==> src/rtl/aes_pkg.sv <==
// AES round controller shared types.
// FSM states, block type and default round count.
package aes_pkg;

  typedef enum logic [1:0] {
    S_IDLE  = 2'd0,
    S_ROUND = 2'd1,
    S_DONE  = 2'd2
  } aes_state_e;

  typedef logic [127:0] aes_block_t;

  localparam int AES_ROUNDS = 10;

endpackage

==> src/rtl/aes_round_ctrl.sv <==
// AES round sequencer: drives an external key ROM and round datapath.
// Define AES_CTRL_DECRYPT_EN to add decrypt_i and reversed key order.
module aes_round_ctrl
  import aes_pkg::*;
#(
  parameter int ROUNDS = AES_ROUNDS
) (
  input  logic         clk_i,
  input  logic         rst_n_i,
  input  logic         start_i,
  input  logic         clear_i,
`ifdef AES_CTRL_DECRYPT_EN
  input  logic         decrypt_i,
`endif
  input  logic [127:0] block_i,
  output logic         ready_o,
  output logic [3:0]   round_o,
  input  logic [127:0] key_i,
  output logic [127:0] state_o,
  output logic         final_o,
  input  logic [127:0] rdata_i,
  output logic         valid_o,
  output logic [127:0] data_o,
  input  logic         ready_i
);

  localparam logic [3:0] LP_LAST = 4'(ROUNDS);

  aes_state_e r_fsm;
  aes_state_e w_fsm_nxt;
  aes_block_t r_blk;
  aes_block_t w_blk_nxt;
  logic [3:0] r_cnt;
  logic [3:0] w_cnt_nxt;
  logic       w_in_round;
  logic       w_accept;

  assign w_in_round = (r_fsm == S_ROUND);
  assign w_accept   = ready_o & start_i & ~clear_i;

  // State, block and round counter registers
  always_ff @(posedge clk_i) begin
    if (!rst_n_i) begin
      r_fsm <= S_IDLE;
      r_blk <= '0;
      r_cnt <= '0;
    end else begin
      r_fsm <= w_fsm_nxt;
      r_blk <= w_blk_nxt;
      r_cnt <= w_cnt_nxt;
    end
  end

  // Next state: clear aborts; counter stops at the last round
  always_comb begin
    w_fsm_nxt = r_fsm;
    w_blk_nxt = r_blk;
    w_cnt_nxt = r_cnt;
    if (clear_i) begin
      w_fsm_nxt = S_IDLE;
      w_cnt_nxt = '0;
    end else begin
      unique case (r_fsm)
        S_IDLE: begin
          if (start_i) begin
            w_blk_nxt = block_i ^ key_i;
            w_cnt_nxt = 4'd1;
            w_fsm_nxt = S_ROUND;
          end
        end
        S_ROUND: begin
          w_blk_nxt = rdata_i;
          if (r_cnt == LP_LAST) begin
            w_fsm_nxt = S_DONE;
          end else begin
            w_cnt_nxt = r_cnt + 4'd1;
          end
        end
        S_DONE: begin
          if (ready_i) begin
            w_fsm_nxt = S_IDLE;
            w_cnt_nxt = '0;
          end
        end
        default: begin
          w_fsm_nxt = S_IDLE;
          w_cnt_nxt = '0;
        end
      endcase
    end
  end

  assign ready_o = (r_fsm == S_IDLE);
  assign valid_o = (r_fsm == S_DONE);
  assign state_o = r_blk;
  assign data_o  = r_blk;
  assign final_o = w_in_round & (r_cnt == LP_LAST);

`ifdef AES_CTRL_DECRYPT_EN
  logic r_dec;

  // Direction latched when a block is accepted
  always_ff @(posedge clk_i) begin
    if (!rst_n_i) begin
      r_dec <= 1'b0;
    end else if (w_accept) begin
      r_dec <= decrypt_i;
    end
  end

  // Decrypt walks the key schedule from the top down
  always_comb begin
    round_o = '0;
    if (w_in_round) begin
      round_o = r_dec ? (LP_LAST - r_cnt) : r_cnt;
    end else if (ready_o && decrypt_i) begin
      round_o = LP_LAST;
    end
  end
`else
  logic w_unused;

  assign w_unused = w_accept;
  assign round_o  = w_in_round ? r_cnt : 4'd0;
`endif

endmodule
==> config.mk <==
export PLATFORM = asap7
export DESIGN_NAME = aes_round_ctrl
export DESIGN_NICKNAME = d
export VERILOG_FILES = /design/src/rtl/aes_pkg.sv /design/src/rtl/aes_round_ctrl.sv
export SDC_FILE = /design/constraint.sdc
export NUM_CORES = 1
export LEC_CHECK = 0
export BUFFER_PORTS_ARGS = -buffer_cell BUFx4_ASAP7_75t_R
export CAP_MARGIN = 25
export CORE_AREA = 0.5 0.5 21.6 21.8
export CORNER = TC
export DETAILED_ROUTE_END_ITERATION = 6
export DIE_AREA = 0 0 22.1 22.3
export PLACE_DENSITY = 0.61
export SLEW_MARGIN = 25
export SYNTH_ARGS = -nofsm -noshare
export SYNTH_HDL_FRONTEND = slang
export SYNTH_SLANG_ARGS = --single-unit
==> constraint.sdc <==
# times in ps, capacitances in fF
create_clock -name clk_i -period 290 [get_ports clk_i]
set_input_delay 29 -clock clk_i [delete_from_list [all_inputs] [get_ports clk_i]]
set_output_delay 29 -clock clk_i [all_outputs]
set_load 5 [all_outputs]
==> results of run 1 <==
## power breakdown
part           internal (mW)  switching (mW)  leakage [nW]  total, mW
Sequential             0.603          0.0114          30.3      0.614
Clock                  0.365           0.232          7.88      0.597
Combinational          0.538           0.389           185      0.927
Total                   1.51           0.633           223       2.14
## timing repair
action	4_1_cts	5_1_grt
pin swaps	1	23
setup endpoints to repair	6	124
cloned	3	13
setup buffers	9	7
resized for setup	24	38
hold endpoints to repair	126	3
hold buffers	126	3
## registers in the layout, indices dropped and copies added (netlist names)
register  count
data_o      128
r_fsm         2
r_cnt         4
## cells by family (layout without fill, tap and decap cells)
| family | count (synthesis) | count (layout) | synth area share [%] |
|---|---|---|---|
| AO/OA/AOI/OAI | 525 | 525 | 37.5 |
| XOR/XNOR | 128 | 128 | 14.8 |
| buffers and inverters | 367 | 1006 | 17.9 |
| flip-flops | 134 | 134 | 28.3 |
| AND/OR/NAND/NOR | 22 | 22 | 1.48 |
## per-stage QoR
step	utilization (%)	instances	total power [mW]	area [um2]
final	48.6	1971	2.14	216
after global routing	48.6	1971	2.20	216
after CTS	47.6	1950	2.13	211
after detailed placement	43.9	1782	1.50	195
after global placement	43.9	1782	1.50	195
after floorplan	-	1176	1.22	138
## synth_stat cells (3+ instances only)
cell | count | area share (%)
OA211x2 | 129 | 11
BUFx2 | 193 | 10
INVx1 | 137 | 4.3
BUFx3 | 3 | 0.19
BUFx6f | 13 | 1.4
XOR2x2 | 128 | 15
AO21x1 | 257 | 16
AND2x2 | 6 | 0.38
DFFHQNx1 | 134 | 28
NAND2x1 | 3 | 0.19
OA21x2 | 137 | 10
BUFx4f | 19 | 1.6
AND3x1 | 8 | 0.51
## worst paths after layout
check | from | to | cells after the start | slack, ps
setup / recovery | r_fsm[1]$_SDFFE_PP0P_ | data_o[124]$_SDFFE_PN0P_ | 6 | -10
hold / removal | ready_i | r_fsm[1]$_SDFFE_PP0P_ | 5 | 12
setup reg to reg | r_fsm[1]$_SDFFE_PP0P_ | data_o[124]$_SDFFE_PN0P_ | 6 | -10
hold reg to reg | r_cnt[0]$_SDFFE_PP0P_ | r_fsm[0]$_SDFFE_PP0P_ | 2 | 90
## routing by layer
| metal | track usage [%] | up-vias |
|---|---|---|
| M1 | - | 5096 |
| M2 | 24.3 | 6846 |
| M3 | 21.2 | 1139 |
| M4 | 4.14 | 366 |
| M5 | 4.53 | 2 |
| M6 | 0 | 0 |
| M7 | 0 | - |
## area by class of cell
cell class	count	share of cell area, %
Inverter	138	2.85
Tap cell	156	2.11
Timing Repair Buffer	837	39.6
Clock inverter	4	0.149
Clock buffer	27	2.38
Multi-Input combinational cell	675	34.8
Sequential cell	134	18.1
## worst min-delay path, cell delays in order
cell and delay (ps):
BUFx2 14, BUFx4 22, INVx1 7, AND3x1 18, OA21x2 23
==> run summary, run 1 <==
Area grow syn2layout: 56.0%
M4 WL: 574 um
Row cnt: 78
H-tree lvl count: 4
CP Cell Sequence: BUFx3 -> BUFx3 -> NAND2x2 -> BUFx10 -> OA21x2 -> OA211x2
Layout cell share with drive strength beyond 1: 70.6%
Clock net sink count: 134
Core ar.: 444 um2
Fin. Hold Viols: 0
Overall Global Routing Usage: 11.0%
Top fanout value on the critical path: 48
Setup TNS: -84.9 ps
CTS Buf Count: 17
First-pass GRT wire length: 6880 um
DR WL/cell: 2.44 um
YS warnings: 1
Syn nets: 1565
Total length of routed wires: 4800 um
Setup violations, final: 19
Port bufs: 651
FF+latch count, synth: 134
Highest routed layer: M6
CP arrival: 372 ps
Most frequent cells in the layout: BUFx4, AO21x1, OA21x2
Max-slew headroom: 50.7%
Dpl ws: 15.0 ps
Die ar.: 493 um2
CTS root buf: BUFx4
DRT Pass-1 Iters: 4
Pin count of the biggest net entering global routing: 74
I/O Pins: 652
Crit path time final: 300 ps
Max incr delay on CP: 83 ps
CP top delay family: flip-flops
N_diodes: 0
CP dominant cell by count: BUFx3
DIE HEIGHT: 22.3 um
Data required, critical path: 362 ps
Remaining Overflow, GRT: 0
DR iter-0 viols: 213
Chip Width: 22.1 um
Filler cells: 2294
Critical path type: reg2reg
HPWL Detailed: 3490 um
Outcome: finished with violations
Worst Skew: 6.24 ps
Largest buffer count on any clock path: 2
LEAKAGE: 223 nW
Nets: 2192
Max Transition Viols Final: 0
Top_reg_cell synth: DFFHQNx1
FF+latch area: 39.1 um2
Hold WS: 12.0 ps
Placer's final routability congestion estimate: 0.585
Slew @ Worst Pin: 158 ps
CP Capture Type: flop
Yosys cell types: 22
Cell count after synthesis: 1176
Final antenna-violating net count: 0
CP bufs+invs: 3
Maximum VDD drop: 3.57 mV
Ys async rst share: 0%
CP Launch Type: flop
Vias per cell: 6.82
Routed wl M3: 2170 um
RSZ-0062 raised after global routing: yes
Clock latency on the worst-skew pair: 87 ps
Reg clk slew, reported paths: 15 ps
Area of the multi-input gates: 75.0 um2
Synth Cell Area: 138 um2
CTS tree: done
Critical Path Slowest Stage Cell: DFFHQNx3
Power density over the cells: 9920 nW/um2
Number of global-route vias before repair: 13200
Syn avg cell area: 0.118 um2
Max-cap violations: 0
Remaining DRCs: 0
Most common cell after layout, fill and taps aside: BUFx4
Worst hold path class: in2reg
Vias: 13400
Fmax: 3.33 GHz
Routed M2 length: 1770 um
Starting Density: 31.2%
Failing checks: setup timing
Final period util: 103%
Final WS setup: -9.90 ps
Post-synthesis sequential area ratio: 28.3%
Note: power is estimated with default switching activity, not from simulation.
==> run 2, diff against run 1 <==
--- a/config.mk
+++ b/config.mk
@@ -5,13 +5,15 @@
 export SDC_FILE = /design/constraint.sdc
 export NUM_CORES = 1
 export LEC_CHECK = 0
+export ABC_AREA = 1
 export BUFFER_PORTS_ARGS = -buffer_cell BUFx4_ASAP7_75t_R
 export CAP_MARGIN = 25
 export CORE_AREA = 0.5 0.5 21.6 21.8
 export CORNER = TC
 export DETAILED_ROUTE_END_ITERATION = 6
 export DIE_AREA = 0 0 22.1 22.3
-export PLACE_DENSITY = 0.61
+export PLACE_DENSITY = 0.63
+export SKIP_LAST_GASP = 1
 export SLEW_MARGIN = 25
 export SYNTH_ARGS = -nofsm -noshare
 export SYNTH_HDL_FRONTEND = slang
==> run 2 against run 1 <==
  * The run still ends with setup timing unresolved
  * Clock-buffer cell count decreased by 2
  * Core utilization grew 1.8 points
  * Critical path depth down 1
  * Clock skew shrank 1.0 ps
  * Worst hold slack worse by 8.1 ps
  * First-iteration DRC count fell by 27%
  * Area after synthesis grew 5.9%
  * Critical path type unchanged
  * Register-to-register slack worse by 2 ps
  * Wire length decreased by 5.4%
  * Sequential share of layout area fell by 0.64 points
  * Final area up 3.7%
  * Sequential cell count did not move
==> run summary, run 2 <==
Overall Global Routing Usage: 10.8% (-0.19 points)
Layout cell share with drive strength beyond 1: 51.5% (-19 points)
Final period util: 104% (+0.82 points)
Area grow syn2layout: 52.7%
Chip Width: 22.1 um (unchanged)
Slew @ Worst Pin: 243 ps (+85.8 ps)
Total length of routed wires: 4540 um (-5.4%)
Max Transition Viols Final: 0 (unchanged)
CTS root buf: BUFx4
Core ar.: 444 um2 (unchanged)
Clock latency on the worst-skew pair: 85 ps (-2 ps)
Data required, critical path: 366 ps (+4 ps)
DR iter-0 viols: 155 (-27%)
Worst Skew: 5.20 ps (-1.04 ps)
Vias: 13300 (-1.4%)
Area contributors post-synth: DFFHQNx1, XOR2x2, AOI21x1
Max FFs per register: 128 (unchanged)
CTS tree: done
Fmax: 3.31 GHz (-0.79%)
I/O Pins: 652 (unchanged)
Reg2Reg Depth: 5 (-1)
DRT Pass-1 Iters: 4 (unchanged)
Most common cell after layout, fill and taps aside: BUFx4
Die ar.: 493 um2 (unchanged)
Synth cell count leaders: INVx1, BUFx2, AOI21x1, DFFHQNx1, OAI21x1
Row cnt: 78 (unchanged)
HPWL Detailed: 3620 um (+3.7%)
CP Capture Type: flop
Max incr delay on CP: 82 ps (about the same)
Simple-Gate Fraction of Synth Area: 9.45% (+8.0 points)
Largest buffer count on any clock path: 2 (unchanged)
CP Launch Type: flop
DP Cell Count: 1925 (+8.0%)
Post-synthesis sequential area ratio: 26.7% (-1.6 points)
DR WL/cell: 2.17 um (-11%)
Total chip power: 2.25 mW (+5.3%)
Final core occ: 50.4% (+1.8 points)
Most frequent cells in the layout: BUFx4, INVx1, OAI21x1, AOI21x1
Finished Layout Cells: 2093 (+6.2%)
Power density over the cells: 10100 nW/um2 (+1.6%)
FF+latch count, synth: 134 (unchanged)
Syn nets: 1688 (+7.9%)
Ys async rst share: 0% (unchanged)
Final WS setup: -12.3 ps (-2.37 ps)
Area of the multi-input gates: 77.7 um2 (+3.7%)
Reg clk slew, reported paths: 16 ps (about the same)
Yosys cell types: 24 (+9.1%)
LEAKAGE: 225 nW (+0.73%)
Critical Path Slowest Stage Cell: DFFHQNx3
Filler cells: 2269 (-1.1%)
Fin. Hold Viols: 0 (unchanged)
RSZ-0062 raised after global routing: yes
First-pass GRT wire length: 6730 um (-2.3%)
Remaining Overflow, GRT: 0 (unchanged)
Final antenna-violating net count: 0 (unchanged)
Hold depth: 5 (unchanged)
Critical path type: reg2reg
Synth top area share: 26.7% (-1.6 points)
Setup violations, final: 21 (+2)
Starting Density: 33.0% (+1.9 points)
DIE HEIGHT: 22.3 um (unchanged)
Vias per cell: 6.33 (-7.2%)
Most numerous cell in the Yosys netlist: INVx1
Placer's final routability congestion estimate: 0.591 (+0.94%)
Synth Cell Area: 146 um2 (+5.9%)
Top cell type by total area after synthesis: DFFHQNx1
Pin count of the biggest net entering global routing: 87 (+18%)
Largest family of logic cells by synthesized area: compound AO/OA/AOI/OAI gates
Crit path time final: 302 ps (+2.37 ps)
Nets: 2313 (+5.5%)
FF+latch area: 39.1 um2 (about the same)
Max-cap violations: 0 (unchanged)
H-tree lvl count: 4 (unchanged)
Top fanout value on the critical path: 73 (+52%)
Top_reg_cell synth: DFFHQNx1
Maximum VDD drop: 4.88 mV (+37%)
CP Cell Sequence: BUFx8 -> AND3x1 -> AO21x1 -> INVx2 -> AOI21x1
CP arrival: 378 ps (+7 ps)
Syn avg cell area: 0.113 um2 (-4.1%)
N_diodes: 0 (unchanged)
Clock net sink count: 134 (unchanged)
Failing checks: setup timing
Number of global-route vias before repair: 13000 (-1.3%)
Max-slew headroom: 23.9% (-27 points)
CTS Buf Count: 17 (unchanged)
Compound-gate portion of the synthesized area: 29.5% (-8.0 points)
Worst hold path class: in2reg
Port bufs: 651 (unchanged)
Post-synthesis xor/xnor area fraction: 14.0% (-0.83 points)
YS warnings: 1 (unchanged)
Adder-cell share of the synthesized area: 0% (unchanged)
Cell count after synthesis: 1299 (+10%)
Remaining DRCs: 0 (unchanged)
Outcome: finished with violations
==> run 2: cell types whose count changed in the layout (fill, tap and decap cells not counted), moves of 125 or more <==
| cell | delta |
|---|---|
| OA211x2 | -128 |
| AO21x1 | -125 |
| OAI21x1 | +134 |
| INVx1 | +128 |
| AOI21x1 | +133 |
| OA21x2 | -136 |
==> run 2: stage by stage <==
step / setup slack (ps) / hold WS (ps) / setup TNS (ps) / cell area [um2]
after global placement: 22.7 / 68.0 / 0 / 204
after detailed placement: 17.4 / 68.8 / 0 / 204
after floorplan: 49.9 / 40.7 / 0 / 146
after CTS: -9.76 / 0.0235 / -47.0 / 220
final: -12.3 / 3.90 / -103 / 224
after global routing: -15.2 / -0.152 / -221 / 224
==> run 2: kinds of logic after synthesis <==
logic type | count (synthesis)
XOR/XNOR | 128
AND/OR/NAND/NOR | 152
AO/OA/AOI/OAI | 403
flip-flops | 134
buffers and inverters | 482
==> run 2: worst paths after layout <==
check | start | endpoint | slack, ps
worst min-delay path | rdata_i[101] | data_o[101]$_SDFFE_PN0P_ | 4
worst min register to register | data_o[46]$_SDFFE_PN0P_ | data_o[46]$_SDFFE_PN0P_ | 70
worst max register to register | r_fsm[1]$_SDFFE_PP0P_ | data_o[103]$_SDFFE_PN0P_ | -12
worst max-delay path | r_fsm[1]$_SDFFE_PP0P_ | data_o[103]$_SDFFE_PN0P_ | -12
==> run 2: where the power goes <==
| group | total (mW) | switching [mW] | internal, mW |
|---|---|---|---|
| Clock | 0.706 | 0.247 | 0.459 |
| Sequential | 0.621 | 0.0126 | 0.608 |
| Combinational | 0.927 | 0.463 | 0.464 |
| Total | 2.25 | 0.722 | 1.53 |
==> run 2: cell type report <==
type	instances	share of cell area [%]
Timing Repair Buffer	822	37.4
Multi-Input combinational cell	683	34.7
Sequential cell	134	17.5
Inverter	266	5.24
Clock buffer	25	2.70
Tap cell	156	2.03
Clock inverter	7	0.404
==> run 2: repair_timing <==
item	4_1_cts	5_1_grt
endpoints found under the setup margin	7	86
cloned	3	4
hold endpoints to repair	109	7
setup buffers	9	8
gates resized for setup	26	37
pin swaps	1	9
hold buffers	106	7
==> run 2: critical path: cells and delay by family, from the launching register on <==
family	cells	cell delay (ps)
flip-flops	1	82
AO/OA/AOI/OAI	2	35
AND/OR/NAND/NOR	1	49
buffers and inverters	2	52
==> run 2: per-layer routing <==
layer	GRT usage, %	vias to the layer above	routed length (um)
M7	0	-	0
M2	23.3	6658	1650
M6	0	0	0
M4	4.11	464	436
M5	5.38	4	374
M1	-	5212	-
M3	20.5	919	2080
